`src/rtl/simd_pkg.sv`:
```
// simd_pkg: shared definitions for the packed SIMD accumulation sequencer.
//   - lane width encodings (W8 / W16 / W32, 2'b11 reserved)
//   - sequencer state enum
//   - saturation byte constants
//   - helpers mapping a lane width to byte-link, lane-MSB and lane-top-byte
package simd_pkg;

  localparam logic [1:0] W8  = 2'b00;
  localparam logic [1:0] W16 = 2'b01;
  localparam logic [1:0] W32 = 2'b10;
  localparam logic [1:0] WRSV = 2'b11;

  localparam int NUM_LANES = 4;

  // Clamp values: the lane's top byte gets 7F/80, lower bytes FF/00.
  localparam logic [7:0] SAT_POS_MSB = 8'h7F;
  localparam logic [7:0] SAT_NEG_MSB = 8'h80;
  localparam logic [7:0] SAT_POS_LSB = 8'hFF;
  localparam logic [7:0] SAT_NEG_LSB = 8'h00;

  typedef enum logic [1:0] {
    ST_IDLE  = 2'b00,
    ST_ACCUM = 2'b01,
    ST_DONE  = 2'b10
  } state_e;

  // Bit i set: byte i receives the carry out of byte i-1 (same lane).
  function automatic logic [3:0] lane_link(input logic [1:0] width);
    logic [3:0] m;
    case (width)
      W8:      m = 4'b0000;
      W16:     m = 4'b1010;
      W32:     m = 4'b1110;
      default: m = 4'b1110;
    endcase
    return m;
  endfunction

  // Bit i set: byte i holds the sign bit of its lane.
  function automatic logic [3:0] lane_msb(input logic [1:0] width);
    logic [3:0] m;
    case (width)
      W8:      m = 4'b1111;
      W16:     m = 4'b1010;
      W32:     m = 4'b1000;
      default: m = 4'b1000;
    endcase
    return m;
  endfunction

  // Index of the top (sign) byte of the lane containing byte idx.
  function automatic logic [1:0] lane_top(input logic [1:0] width, input logic [1:0] idx);
    logic [1:0] t;
    case (width)
      W8:      t = idx;
      W16:     t = {idx[1], 1'b1};
      W32:     t = 2'd3;
      default: t = 2'd3;
    endcase
    return t;
  endfunction

endpackage

```
`src/rtl/simd_lane_add.sv`:
```
// simd_lane_add: combinational packed signed add of two 32-bit words.
// Carries propagate between bytes only inside a lane; overflow is detected
// per lane at its top byte and, with saturation, the whole lane is clamped
// toward the sign of operand b.
// Ports:
//   i_a     [31:0] accumulator operand
//   i_b     [31:0] incoming operand (its sign picks the clamp direction)
//   i_width [1:0]  lane width encoding
//   i_sat          1 = clamp overflowing lanes, 0 = wrap
//   o_sum   [31:0] packed result
//   o_ovf   [3:0]  overflow flag per lane, placed at the lane's top byte
module simd_lane_add
  import simd_pkg::*;
(
  input  logic [31:0] i_a,
  input  logic [31:0] i_b,
  input  logic [1:0]  i_width,
  input  logic        i_sat,
  output logic [31:0] o_sum,
  output logic [3:0]  o_ovf
);

  logic [3:0] w_link;
  logic [3:0] w_msb;

  assign w_link = lane_link(i_width);
  assign w_msb  = lane_msb(i_width);

  // Byte-sliced add with width-gated carry, then per-lane overflow and clamp.
  always_comb begin
    logic       carry;
    logic       cin;
    logic [8:0] tmp;
    logic [7:0] raw [4];
    logic [3:0] ovf;
    logic [1:0] top;

    carry = 1'b0;
    cin   = 1'b0;
    tmp   = 9'd0;
    ovf   = 4'b0000;
    top   = 2'd0;
    o_sum = 32'h0000_0000;
    for (int i = 0; i < NUM_LANES; i++) begin
      raw[i] = 8'h00;
    end

    for (int i = 0; i < NUM_LANES; i++) begin
      if (w_link[i]) begin
        cin = carry;
      end else begin
        cin = 1'b0;
      end
      tmp    = {1'b0, i_a[i*8 +: 8]} + {1'b0, i_b[i*8 +: 8]} + {8'h00, cin};
      raw[i] = tmp[7:0];
      carry  = tmp[8];
    end

    // Signed overflow: operands agree in sign, result disagrees.
    for (int i = 0; i < NUM_LANES; i++) begin
      if (w_msb[i]) begin
        ovf[i] = (i_a[i*8+7] == i_b[i*8+7]) && (raw[i][7] != i_a[i*8+7]);
      end else begin
        ovf[i] = 1'b0;
      end
    end

    for (int i = 0; i < NUM_LANES; i++) begin
      top = lane_top(i_width, 2'(i));
      if (i_sat && ovf[top]) begin
        if (i_b[{3'b000, top} * 8 + 7]) begin
          raw[i] = (top == 2'(i)) ? SAT_NEG_MSB : SAT_NEG_LSB;
        end else begin
          raw[i] = (top == 2'(i)) ? SAT_POS_MSB : SAT_POS_LSB;
        end
      end else begin
        raw[i] = raw[i];
      end
      o_sum[i*8 +: 8] = raw[i];
    end

    o_ovf = ovf;
  end

endmodule

```
`src/rtl/simd_accum_ctrl.sv`:
```
// simd_accum_ctrl: sequencer running multi-word packed SIMD accumulation jobs.
// A job latches width/saturate/length on an accepted start, accumulates
// exactly cfg_len operand words, then presents the packed result and sticky
// per-lane overflow flags until the consumer takes them.
// Optional feature macro: SIMD_ACC_ABORT_EN adds an `abort` input that
// returns a running job to IDLE and discards its result.
// Ports:
//   clk, rst_n            clock (rising edge), async active-low reset
//   abort                 (SIMD_ACC_ABORT_EN only) drop current job
//   start, cfg_width,
//   cfg_saturate, cfg_len job request and configuration
//   in_valid/in_ready/in_data     operand stream
//   out_valid/out_ready/out_data/out_ovf  result channel
//   busy                  state != IDLE
//   cfg_err               one-cycle pulse on start with reserved width
module simd_accum_ctrl
  import simd_pkg::*;
#(
  parameter int LEN_W = 8
) (
  input  logic             clk,
  input  logic             rst_n,
`ifdef SIMD_ACC_ABORT_EN
  input  logic             abort,
`endif
  input  logic             start,
  input  logic [1:0]       cfg_width,
  input  logic             cfg_saturate,
  input  logic [LEN_W-1:0] cfg_len,
  input  logic             in_valid,
  output logic             in_ready,
  input  logic [31:0]      in_data,
  output logic             out_valid,
  input  logic             out_ready,
  output logic [31:0]      out_data,
  output logic [3:0]       out_ovf,
  output logic             busy,
  output logic             cfg_err
);

  localparam logic [LEN_W-1:0] LEN_ZERO = {LEN_W{1'b0}};
  localparam logic [LEN_W-1:0] LEN_ONE  = {{(LEN_W-1){1'b0}}, 1'b1};

  state_e           r_state;
  logic [1:0]       r_width;
  logic             r_sat;
  logic [LEN_W-1:0] r_cnt;
  logic [31:0]      r_acc;
  logic [3:0]       r_ovf;
  logic             r_in_ready;
  logic             r_out_valid;
  logic             r_busy;
  logic             r_cfg_err;

  logic [31:0]      w_sum;
  logic [3:0]       w_ovf;
  logic             w_abort;
  logic             w_in_hs;

`ifdef SIMD_ACC_ABORT_EN
  assign w_abort = abort;
`else
  assign w_abort = 1'b0;
`endif

  assign w_in_hs = in_valid & r_in_ready;

  simd_lane_add u_lane_add (
    .i_a     (r_acc),
    .i_b     (in_data),
    .i_width (r_width),
    .i_sat   (r_sat),
    .o_sum   (w_sum),
    .o_ovf   (w_ovf)
  );

  // Job sequencer; every output is a register so no input-to-output comb path.
  always_ff @(posedge clk or negedge rst_n) begin
    if (!rst_n) begin
      r_state     <= ST_IDLE;
      r_width     <= W8;
      r_sat       <= 1'b0;
      r_cnt       <= LEN_ZERO;
      r_acc       <= 32'h0000_0000;
      r_ovf       <= 4'b0000;
      r_in_ready  <= 1'b0;
      r_out_valid <= 1'b0;
      r_busy      <= 1'b0;
      r_cfg_err   <= 1'b0;
    end else begin
      r_cfg_err <= 1'b0;
      case (r_state)
        ST_IDLE: begin
          if (start) begin
            if (cfg_width == WRSV) begin
              r_cfg_err <= 1'b1;
            end else begin
              r_width <= cfg_width;
              r_sat   <= cfg_saturate;
              r_cnt   <= cfg_len;
              r_acc   <= 32'h0000_0000;
              r_ovf   <= 4'b0000;
              r_busy  <= 1'b1;
              if (cfg_len == LEN_ZERO) begin
                r_state     <= ST_DONE;
                r_out_valid <= 1'b1;
              end else begin
                r_state    <= ST_ACCUM;
                r_in_ready <= 1'b1;
              end
            end
          end
        end
        ST_ACCUM: begin
          if (w_abort) begin
            r_state    <= ST_IDLE;
            r_in_ready <= 1'b0;
            r_busy     <= 1'b0;
            r_acc      <= 32'h0000_0000;
            r_ovf      <= 4'b0000;
          end else if (w_in_hs) begin
            r_acc <= w_sum;
            r_ovf <= r_ovf | w_ovf;
            r_cnt <= r_cnt - LEN_ONE;
            if (r_cnt == LEN_ONE) begin
              r_state     <= ST_DONE;
              r_in_ready  <= 1'b0;
              r_out_valid <= 1'b1;
            end
          end
        end
        ST_DONE: begin
          if (w_abort) begin
            r_state     <= ST_IDLE;
            r_out_valid <= 1'b0;
            r_busy      <= 1'b0;
            r_acc       <= 32'h0000_0000;
            r_ovf       <= 4'b0000;
          end else if (out_ready) begin
            r_state     <= ST_IDLE;
            r_out_valid <= 1'b0;
            r_busy      <= 1'b0;
          end
        end
        default: begin
          r_state     <= ST_IDLE;
          r_in_ready  <= 1'b0;
          r_out_valid <= 1'b0;
          r_busy      <= 1'b0;
        end
      endcase
    end
  end

  assign in_ready  = r_in_ready;
  assign out_valid = r_out_valid;
  assign out_data  = r_acc;
  assign out_ovf   = r_ovf;
  assign busy      = r_busy;
  assign cfg_err   = r_cfg_err;

endmodule

```
`config.mk`:
```
export PLATFORM = asap7
export DESIGN_NAME = simd_accum_ctrl
export DESIGN_NICKNAME = d
export VERILOG_FILES = /design/src/rtl/simd_pkg.sv /design/src/rtl/simd_lane_add.sv /design/src/rtl/simd_accum_ctrl.sv
export SDC_FILE = /design/constraint.sdc
export NUM_CORES = 1
export LEC_CHECK = 0
export BUFFER_PORTS_ARGS = -buffer_cell BUFx2_ASAP7_75t_R
export CAP_MARGIN = 10
export CORE_AREA = 1 1 12.4 12.6
export CORNER = TC
export CTS_BUF_LIST = BUFx16f_ASAP7_75t_R
export DETAILED_ROUTE_END_ITERATION = 10
export DIE_AREA = 0 0 13.4 13.6
export PLACE_DENSITY = 0.73
export SLEW_MARGIN = 20
export SYNTH_ARGS = -nofsm -noshare
export SYNTH_HDL_FRONTEND = slang
export SYNTH_HIERARCHICAL = 1
export SYNTH_MINIMUM_KEEP_SIZE = 0
export SYNTH_SLANG_ARGS = --single-unit
```
`constraint.sdc`:
```
# times in ps, capacitances in fF
create_clock -name clk -period 1553 [get_ports clk]
set_input_delay 155.3 -clock clk [delete_from_list [all_inputs] [get_ports clk]]
set_output_delay 155.3 -clock clk [all_outputs]
set_load 3 [all_outputs]
```
==> results.sh, run 1 <==
export IMPL_status="finished, final reports clean"
export IMPL_async_reset_ff_share_pct=100
export IMPL_fin_crit_ps=1202
export IMPL_grt_ovfl_total=0
export IMPL_die_area_um2=182
export IMPL_skew_ps=3.19
export IMPL_num_antenna_cells=0
export IMPL_synth_flop_cell="DFFASRHQNx1"
export IMPL_postSynthAreaPerCell_um2=0.135
export IMPL_fin_tns_setup_ps=0
export IMPL_start_kind="primary input"
export IMPL_cap_violations=0
export IMPL_crit_top_cell="MAJx2"
export IMPL_seq_area_um2=20.1
export IMPL_port_buffers=87
export IMPL_timing_final_crit_share_pct=77.4
export IMPL_p_leak_nw=53.2
export IMPL_wl_per_cell_um=1.89
export IMPL_synth_seq_cells=53
export IMPL_ir_drop_uv=1490
export IMPL_vias=4879
export IMPL_fmaxAchievable_ghz=0.832
export IMPL_crit_type="primary input to register"
export IMPL_cp_required_ps=1575
export IMPL_maxSlewHeadroom_pct=38.6
export IMPL_multi_input_comb_area_um2=38.5
export IMPL_cts_root_buffer="BUFx16f"
export IMPL_grt_pass1_vias=4574
export IMPL_die_h_um=13.6
export IMPL_grt_max_degree=54
export IMPL_finalSetupViolCount=0
export IMPL_slew_viol_final=0
export IMPL_netlist_area_um2=63.4
export IMPL_dp_hpwl_um=970
export IMPL_whs_path_depth=1
export IMPL_track_usage_pct=8.92
export IMPL_worst_pin_slew_ps=196
export IMPL_synth_distinct_cells=39
export IMPL_cts_tree="done"
export IMPL_initial_core_util_pct=49.3
export IMPL_cts_clk_slew_worst_paths_ps=13
export IMPL_core_area_um2=129
export IMPL_postCtsSetupBuffers=0
export IMPL_cts_resized=0
export IMPL_synth_top_area_share_pct=31.7
export IMPL_crit_slowest_cell="OA21x2"
export IMPL_pwr_density_cell_nw_per_um2=4170
export IMPL_synthTopCellsByArea="DFFASRHQNx1 (32%), XNOR2x2 (7.6%), AO22x1 (7.0%), INVx1 (5.2%), AO21x1 (5.0%)"
export IMPL_htreeDepth=2
export IMPL_fill_cells=712
export IMPL_cts_sinks=53
export IMPL_rsz0062_at_grt="no"
export IMPL_initialDrtViolationCount=144
export IMPL_drt_first_pass_iters=4
export IMPL_ant_nets=0
export IMPL_ys_seq_area_share_pct=31.7
export IMPL_finalHoldViolations=0
export IMPL_drcViolationCount=0
export IMPL_arrival_ps=1224
export IMPL_reg2reg_slack_ps=406
export IMPL_drive_above_1_share_pct=37.9
export IMPL_insertion_delay_ps=42
export IMPL_viasPerCell=7.09
export IMPL_worst_path_largest_cell_delay_ps=47
export IMPL_ios=88
export IMPL_finalWirelength_um=1300
export IMPL_die_width_um=13.4
export IMPL_cts_buffer_depth=2
export IMPL_synthTopCellsByCount="INVx1 (76), DFFASRHQNx1 (53), AO21x1 (36)"
export IMPL_ctsHoldBuffers=0
export IMPL_grt_pass1_wl_um=2100
export IMPL_place_congestion=0.560
export IMPL_yosysWarnings=33
export IMPL_final_nets=662
export IMPL_cts_buffers=5
export IMPL_reg2reg_depth=39
export IMPL_syn_to_final_growth_pct=19.4
export IMPL_synth_largest_area_cell="DFFASRHQNx1"
export IMPL_setup_worst_path_end_class="register"
export IMPL_power_total_mw=0.316
export IMPL_synth_most_common_cell="INVx1"
export IMPL_synthCells=470
export IMPL_hp_class="register to register"
export IMPL_rows=42
export IMPL_critPathMaxFanout=9
-- worst max-delay path, delay by kind of cell --
| kind | cells | cell delay (ps) |
|---|---|---|
| adder cells (fa/ha/maj) | 18 | 505 |
| AO/OA/AOI/OAI | 9 | 296 |
| buffers and inverters | 7 | 135 |
| AND/OR/NAND/NOR | 5 | 126 |
-- area by class of cell --
type,count,share of cell area (%)
clock buffer,5,2.12
clock inverter,3,0.231
inverter,76,4.39
multi-input combinational,323,50.9
sequential,53,26.5
tap,84,3.24
tie,53,3.06
timing repair buffer,91,9.53
-- state kept, by name, indices dropped and copies added, names as in the netlist --
register   count
r_cnt          8
out_ovf        4
r_width        2
out_data      32
busy           1
cfg_err        1
r_sat          1
r_state        2
in_ready       1
out_valid      1
-- worst paths after layout --
check | to | from
setup / recovery | out_data[18] | in_data[0]
hold / removal | out_valid | out_valid
setup reg to reg | out_data[18] | out_data[0]
hold reg to reg | out_valid | out_valid
max in group asynchronous | r_cnt[5] | rst_n
min in group asynchronous | out_data[26] | rst_n
-- cells in the final DEF, fill, tap and decap left out, drive strengths merged, types with 3 or more instances in the layout --
master / n
MAJ: 23
XOR2: 9
AOI21: 20
OR2: 10
DFFASRHQN: 53
TIEHI: 53
BUF: 96
AO32: 4
NOR2: 11
AND4: 5
OR3: 9
AO221: 4
FA: 11
AND3: 19
XNOR2: 30
OR4: 3
OA21: 15
AO21: 36
OA211: 12
AO22: 36
NAND2: 8
OAI21: 10
INV: 79
OAI22: 5
AND2: 28
-- cell families after synthesis --
kind of cell / share of synthesized area, %
xor gates and xnor gates: 9.93
other: 0.0690
buffers and inverters: 7.49
AOI/OAI and AO/OA: 28.5
and+or+nand+nor: 14.1
adders and majority gates: 8.30
DFF: 31.7
-- through the flow --
step	instance area, um2	std cells	setup slack (ps)	hold WS [ps]	utilization [%]
floorplan	65.7	522	354	55.1	-
global placement	73.1	676	314	57.8	56.8
detailed placement	73.4	678	308	57.2	57.0
CTS	75.1	686	353	57.9	58.4
global route	75.7	688	314	59.5	58.9
finish	75.7	688	351	57.4	58.9
-- layer usage --
| layer | vias to the layer above | routed length (um) | track usage, % |
|---|---|---|---|
| M7 | - | 0 | 0 |
| M2 | 2735 | 509 | 19.9 |
| M3 | 270 | 624 | 17.5 |
| M4 | 61 | 98 | 2.53 |
| M6 | 0 | 0 | 0 |
| M1 | 1813 | - | - |
| M5 | 0 | 66 | 3.92 |
-- power by group --
group / switching (mW) / total (mW) / internal (mW)
registers: 0.0109 / 0.0708 / 0.0599
logic: 0.107 / 0.207 / 0.0993
clock network: 0.0157 / 0.0385 / 0.0228
Note: power is estimated with default switching activity, not from simulation.
==> run 2, diff against run 1 <==
- ABC_AREA: default -> 1
- CORE_AREA: 1 1 12.4 12.6 -> 1 1 13.1 13.3
- DIE_AREA: 0 0 13.4 13.6 -> 0 0 14.1 14.3
- PLACE_DENSITY: 0.73 -> 0.75
- clock period: 1553 -> 990 ps (I/O delays scaled with it)
==> run 2 against run 1 <==
- via count up 9.5%
- flip-flop and latch count unchanged
- clock skew rose by 0.45 ps
- critical endpoint is now out_data[7]
- clock-buffer cell count unchanged
- synthesized cell count up 24%
- register-to-register slack got worse by 400 ps
- global-route usage about the same
- largest cell class unchanged
- sequential power is 67% higher
- setup slack worse by 350 ps
- critical path depth up 10
- first-iteration DRC count fell by 31%
==> results.sh, run 2 <==
export IMPL_status="finished, final reports clean"
export IMPL_vias=5342
export IMPL_yosysWarnings=33
export IMPL_final_nets=812
export IMPL_slew_viol_final=0
export IMPL_reg2reg_slack_ps=7
export IMPL_drcViolationCount=0
export IMPL_syn_to_final_growth_pct=22.4
export IMPL_synth_most_common_cell="INVx1"
export IMPL_place_congestion=0.536
export IMPL_port_buffers=87
export IMPL_start_kind="primary input"
export IMPL_grt_ovfl_total=0
export IMPL_cp_required_ps=1012
export IMPL_setup_worst_path_end_class="register"
export IMPL_reg2reg_depth=49
export IMPL_synthCells=584
export IMPL_die_h_um=14.3
export IMPL_pwr_density_cell_nw_per_um2=7610
export IMPL_crit_top_cell="INVx1"
export IMPL_cts_tree="done"
export IMPL_cts_buffers=5
export IMPL_arrival_ps=1007
export IMPL_cap_violations=0
export IMPL_final_common_cell="INVx1"
export IMPL_initialDrtViolationCount=100
export IMPL_synth_top_area_share_pct=28.2
export IMPL_synthTopCellsByCount="INVx1 (118), OAI21x1 (60), NOR2x1 (55)"
export IMPL_synth_largest_area_cell="DFFASRHQNx1"
export IMPL_core_area_um2=146
export IMPL_ys_seq_area_share_pct=28.2
export IMPL_fmaxAchievable_ghz=1.01
export IMPL_wl_per_cell_um=1.70
export IMPL_crit_start="in_data[0]"
export IMPL_layout_common_cells="INVx1 (114), BUFx2 (86), OAI21x1 (60)"
export IMPL_netlist_area_um2=71.2
export IMPL_htreeDepth=2
export IMPL_synth_flop_cell="DFFASRHQNx1"
export IMPL_rows=45
export IMPL_hp_class="register to register"
export IMPL_synth_seq_cells=53
export IMPL_largest_register_ffs=32
export IMPL_async_reset_ff_share_pct=100
export IMPL_worst_pin_slew_ps=158
export IMPL_cp_depth=49
export IMPL_critPathTopFamily="compound AO/OA/AOI/OAI gates"
export IMPL_cts_root_buffer="BUFx16f"
export IMPL_finalHoldViolations=0
export IMPL_cts_clk_slew_worst_paths_ps=12
export IMPL_synth_distinct_cells=30
export IMPL_insertion_delay_ps=43
export IMPL_dp_hpwl_um=1120
export IMPL_final_util_pct=59.6
export IMPL_postSynthAreaPerCell_um2=0.122
export IMPL_drt_first_pass_iters=4
export IMPL_fin_crit_ps=985
export IMPL_p_leak_nw=67.9
export IMPL_crit_path_end="out_data[7]"
export IMPL_synthTopCellsByArea="DFFASRHQNx1 (28%), OAI21x1 (9.8%), INVx1 (7.2%), NOR2x1 (6.8%), AO22x1 (5.9%)"
export IMPL_ios=88
export IMPL_grt_pass1_vias=5270
export IMPL_maxSlewHeadroom_pct=50.7
export IMPL_finalSetupViolCount=0
export IMPL_crit_type="primary input to register"
export IMPL_critPathMaxFanout=4
export IMPL_skew_ps=3.63
export IMPL_drive_above_1_share_pct=31.7
export IMPL_worst_path_largest_cell_delay_ps=36
export IMPL_ctsHoldBuffers=0
export IMPL_num_antenna_cells=0
export IMPL_ant_nets=0
export IMPL_rsz0062_at_grt="yes"
export IMPL_viasPerCell=6.34
export IMPL_initial_core_util_pct=48.7
export IMPL_fin_tns_setup_ps=0
export IMPL_track_usage_pct=8.96
export IMPL_cts_buffer_depth=2
export IMPL_cts_sinks=53
export IMPL_crit_slowest_cell="FAx1"
export IMPL_grt_pass1_wl_um=2380
export IMPL_ir_drop_uv=1800
export IMPL_timing_final_crit_share_pct=99.5
export IMPL_finalWirelength_um=1430
export IMPL_timing_rr_start="out_data[0]"
export IMPL_reg2reg_to="out_data[7]"
export IMPL_path_buf_inv=17
export IMPL_die_area_um2=202
export IMPL_grt_max_degree=54
export IMPL_die_width_um=14.1
-- run 2: cell types whose count changed after synthesis, sizes merged, moves of 19 or more --
cell / before / now
INV: 76 / 122
OAI21: 10 / 60
MAJ: 23 / 0
XNOR2: 30 / 11
NAND2: 8 / 47
NOR2: 11 / 58
-- run 2: layer usage --
| metal | GRT usage [%] | wire [um] | vias up |
|---|---|---|---|
| M1 | - | - | 2114 |
| M2 | 19.4 | 514 | 2911 |
| M3 | 18.8 | 735 | 263 |
| M4 | 2.44 | 128 | 54 |
| M5 | 2.73 | 50 | 0 |
| M6 | 0 | 0 | 0 |
| M7 | 0 | 0 | - |
-- run 2: timing repair --
action	CTS	global route
setup buffers	3	12
gates resized for setup	0	5
endpoints found under the setup margin	21	33
pin swaps	2	13
-- run 2: metrics by stage --
step,std cells,worst slack (ps),cell area [um2],total power [mW],hold WS [ps]
2_1_floorplan,636,-11.1,73.7,0.516,55.0
3_3_place_gp,819,-38.8,83.4,0.586,57.3
3_5_place_dp,819,-52.8,83.4,0.592,60.8
4_1_cts,829,1.93,85.4,0.655,60.7
5_1_grt,843,-42.7,87.2,0.692,61.9
6_report,843,4.77,87.2,0.663,59.6
-- run 2: kinds of logic (layout without fill, tap and decap cells) --
group,Yosys count,count (layout),share of synthesized area (%)
compound gates,174,174,27.5
xor+xnor,36,36,8.11
fa+ha+maj,11,11,3.15
buf+inv,134,251,9.11
flops,53,53,28.2
other cells,1,53,0.0614
simple gates,175,175,23.8
-- run 2: worst min path at each step --
stage | start | endpoint | slack (ps) | depth (start not counted)
3_3_place_gp | out_valid | out_valid | 57 | 1
2_1_floorplan | out_valid | out_valid | 55 | 1
3_5_place_dp | out_valid | out_valid | 61 | 1
5_1_grt | rst_n | out_data[4] | 62 | 1
6_report | out_valid | out_valid | 60 | 1
4_1_cts | out_valid | out_valid | 61 | 1
-- run 2: cell type report --
| class | count | area, um2 |
|---|---|---|
| Tie cell | 53 | 2.32 |
| Multi-Input combinational cell | 396 | 44.8 |
| Sequential cell | 53 | 20.1 |
| Clock buffer | 5 | 1.60 |
| Inverter | 122 | 5.53 |
| Timing Repair Buffer | 122 | 10.1 |
| Tap cell | 90 | 2.62 |
| Clock inverter | 2 | 0.131 |
| Fill cell | 807 | 59.2 |
-- run 2: power breakdown --
part | internal (mW) | total, mW | switching, mW | leakage (nW)
Sequential | 0.100 | 0.118 | 0.0176 | 8.21
Clock | 0.0356 | 0.0601 | 0.0245 | 2.69
Combinational | 0.213 | 0.485 | 0.272 | 57.0
Total | 0.349 | 0.663 | 0.314 | 67.9
==> run 3, diff against run 2 <==
- CORE_AREA: 1 1 13.1 13.3 -> 1 1 16.6 16.8
- DIE_AREA: 0 0 14.1 14.3 -> 0 0 17.6 17.8
- PLACE_DENSITY: 0.75 -> default
- TNS_END_PERCENT: default -> 30
==> run 3 against run 2 <==
- clock-buffer cell count is the same
- worst hold slack worse by 2.0 ps
- design area fell by 0.18%
- sequential power hardly changed
- die area grew 55%
- critical path depth fell by 2
- critical path type unchanged
- largest cell class unchanged
==> results.sh, run 3 (synthesized netlist as in run 2, its figures left out) <==
export IMPL_ir_drop_uv=1890
export IMPL_cts_buffer_depth=2
export IMPL_crit_type="primary input to register"
export IMPL_layout_common_cells="INVx1 (114), BUFx2 (86), OAI21x1 (60)"
export IMPL_maxSlewHeadroom_pct=43.8
export IMPL_final_nets=807
export IMPL_initialDrtViolationCount=85
export IMPL_power_frac_clock_pct=9.2
export IMPL_dp_cells=847
export IMPL_drive_above_1_share_pct=31.2
export IMPL_ctsHoldBuffers=0
export IMPL_multi_input_comb_area_um2=44.7
export IMPL_swShare_pct=47.4
export IMPL_num_antenna_cells=0
export IMPL_wl_per_cell_um=1.73
export IMPL_cts_buffers=5
export IMPL_status="finished, final reports clean"
export IMPL_die_area_um2=313
export IMPL_grt_pass1_vias=4995
export IMPL_cp_required_ps=1012
export IMPL_worst_path_largest_cell_delay_ps=33
export IMPL_largest_register_ffs=32
export IMPL_syn_to_final_growth_pct=22.2
export IMPL_wirelength_m2_um=620
export IMPL_cap_violations=0
export IMPL_grt_ovfl_total=0
export IMPL_p_comb_share_pct=72.9
export IMPL_insertion_delay_ps=43
export IMPL_die_h_um=17.8
export IMPL_fin_crit_ps=971
export IMPL_pwr_density_cell_nw_per_um2=7530
export IMPL_wl_m3_um=703
export IMPL_rows=58
export IMPL_arrival_ps=993
export IMPL_seqPwrFrac_pct=17.9
export IMPL_cts_root_buffer="BUFx16f"
export IMPL_finalWirelength_um=1500
export IMPL_crit_start="in_data[0]"
export IMPL_fill_cells=1245
export IMPL_cts_clk_slew_worst_paths_ps=13
export IMPL_setup_worst_path_end_class="register"
export IMPL_stdcell_area_um2=87.0
export IMPL_wl_m4_um=118
export IMPL_htreeDepth=2
export IMPL_crit_top_cell="INVx1"
export IMPL_vias=5206
export IMPL_fmaxAchievable_ghz=1.03
export IMPL_place_congestion=0.530
export IMPL_die_width_um=17.6
export IMPL_dp_hpwl_um=1180
export IMPL_whs_path_depth=1
export IMPL_p_leak_nw=66.1
export IMPL_viasPerCell=6.02
export IMPL_ios=88
export IMPL_final_cells=865
export IMPL_cts_tree="done"
export IMPL_power_total_mw=0.656
export IMPL_grt_max_degree=54
export IMPL_seq_area_um2=20.1
export IMPL_rsz0062_at_grt="yes"
export IMPL_crit_slowest_cell="XOR2x2"
export IMPL_skew_ps=3.33
export IMPL_hold_path_startpoint="out_valid"
export IMPL_final_common_cell="INVx1"
export IMPL_internal_power_mw=0.344
export IMPL_p_switching_mw=0.311
export IMPL_start_kind="primary input"
export IMPL_final_util_pct=35.7
export IMPL_grt_pass1_wl_um=2420
export IMPL_worst_pin_slew_ps=180
export IMPL_fin_tns_setup_ps=0
export IMPL_track_usage_pct=5.97
export IMPL_critPathMaxFanout=3
export IMPL_cts_sinks=53
export IMPL_slew_viol_final=0
export IMPL_finalHoldViolations=0
export IMPL_reg2reg_depth=47
export IMPL_hp_class="register to register"
export IMPL_initial_core_util_pct=29.2
export IMPL_timing_final_crit_share_pct=98.1
export IMPL_timing_rr_start="out_data[0]"
export IMPL_ant_nets=0
export IMPL_core_area_um2=244
export IMPL_finalSetupViolCount=0
export IMPL_drcViolationCount=0
export IMPL_drt_first_pass_iters=3
export IMPL_place_area_um2=84.3
export IMPL_port_buffers=87
==> run 3: cell count changes in the layout (fill, tap and decap cells not counted) <==
cell | previous run | this run
BUFx16f | 6 | 5
INVx3 | 1 | 0
NAND2x2 | 6 | 5
BUFx4f | 0 | 1
BUFx3 | 29 | 27
NAND2x1 | 41 | 42
BUFx12 | 1 | 0
INVx2 | 7 | 9
BUFx6f | 5 | 3
==> run 3: layer usage <==
layer / vias up / global-route usage, % / part of all wire [%]
M1: 2105 / - / -
M2: 2850 / 14.2 / 41
M3: 194 / 11.4 / 47
M4: 55 / 2.15 / 7.9
M5: 2 / 1.62 / 3.6
M6: 0 / 0 / 0
M7: - / 0 / 0
==> run 3: worst max-delay path: cells and delay by family <==
kind / cells / cell delay, ps
AO/OA/AOI/OAI: 16 / 310
buffers and inverters: 17 / 261
adder cells (fa/ha/maj): 7 / 163
AND/OR/NAND/NOR: 6 / 123
XOR/XNOR: 1 / 33
==> run 3: final timing paths <==
kind / end / slack (ps)
min in group asynchronous: r_cnt[2] / 96
min: out_valid / 58
max in group asynchronous: out_data[31] / 850
min reg2reg: out_valid / 58
max: out_data[30] / 19
max reg2reg: out_data[30] / 22
==> run 3: what timing repair did <==
action                     CTS  global route
setup endpoints to repair    4            32
resized for setup            0             4
setup buffers                3             7
pin swaps                    1            12
==> run 3: metrics by stage <==
step | worst slack [ps] | hold WS [ps]
4_1_cts | 0.853 | 57.7
6_report | 18.6 | 57.5
3_3_place_gp | -40.7 | 56.8
5_1_grt | -17.9 | 58.2
2_1_floorplan | -11.1 | 55.0
3_5_place_dp | -49.6 | 57.8
==> run 3: power by group through the flow <==
stage / logic (mW) / registers [mW] / clock network (mW)
2_1_floorplan: 0.401 / 0.115 / 0
3_3_place_gp: 0.474 / 0.118 / 0
3_5_place_dp: 0.475 / 0.118 / 0
4_1_cts: 0.478 / 0.118 / 0.0617
5_1_grt: 0.507 / 0.119 / 0.0637
6_report: 0.478 / 0.117 / 0.0603
==> run 3: area by class of cell <==
type / instances / share of cell area [%]
tap: 116 / 3.89
timing repair buffer: 117 / 10.6
clock inverter: 3 / 0.184
inverter: 122 / 6.37
tie: 53 / 2.66
multi-input combinational: 396 / 51.4
sequential: 53 / 23.1
clock buffer: 5 / 1.84
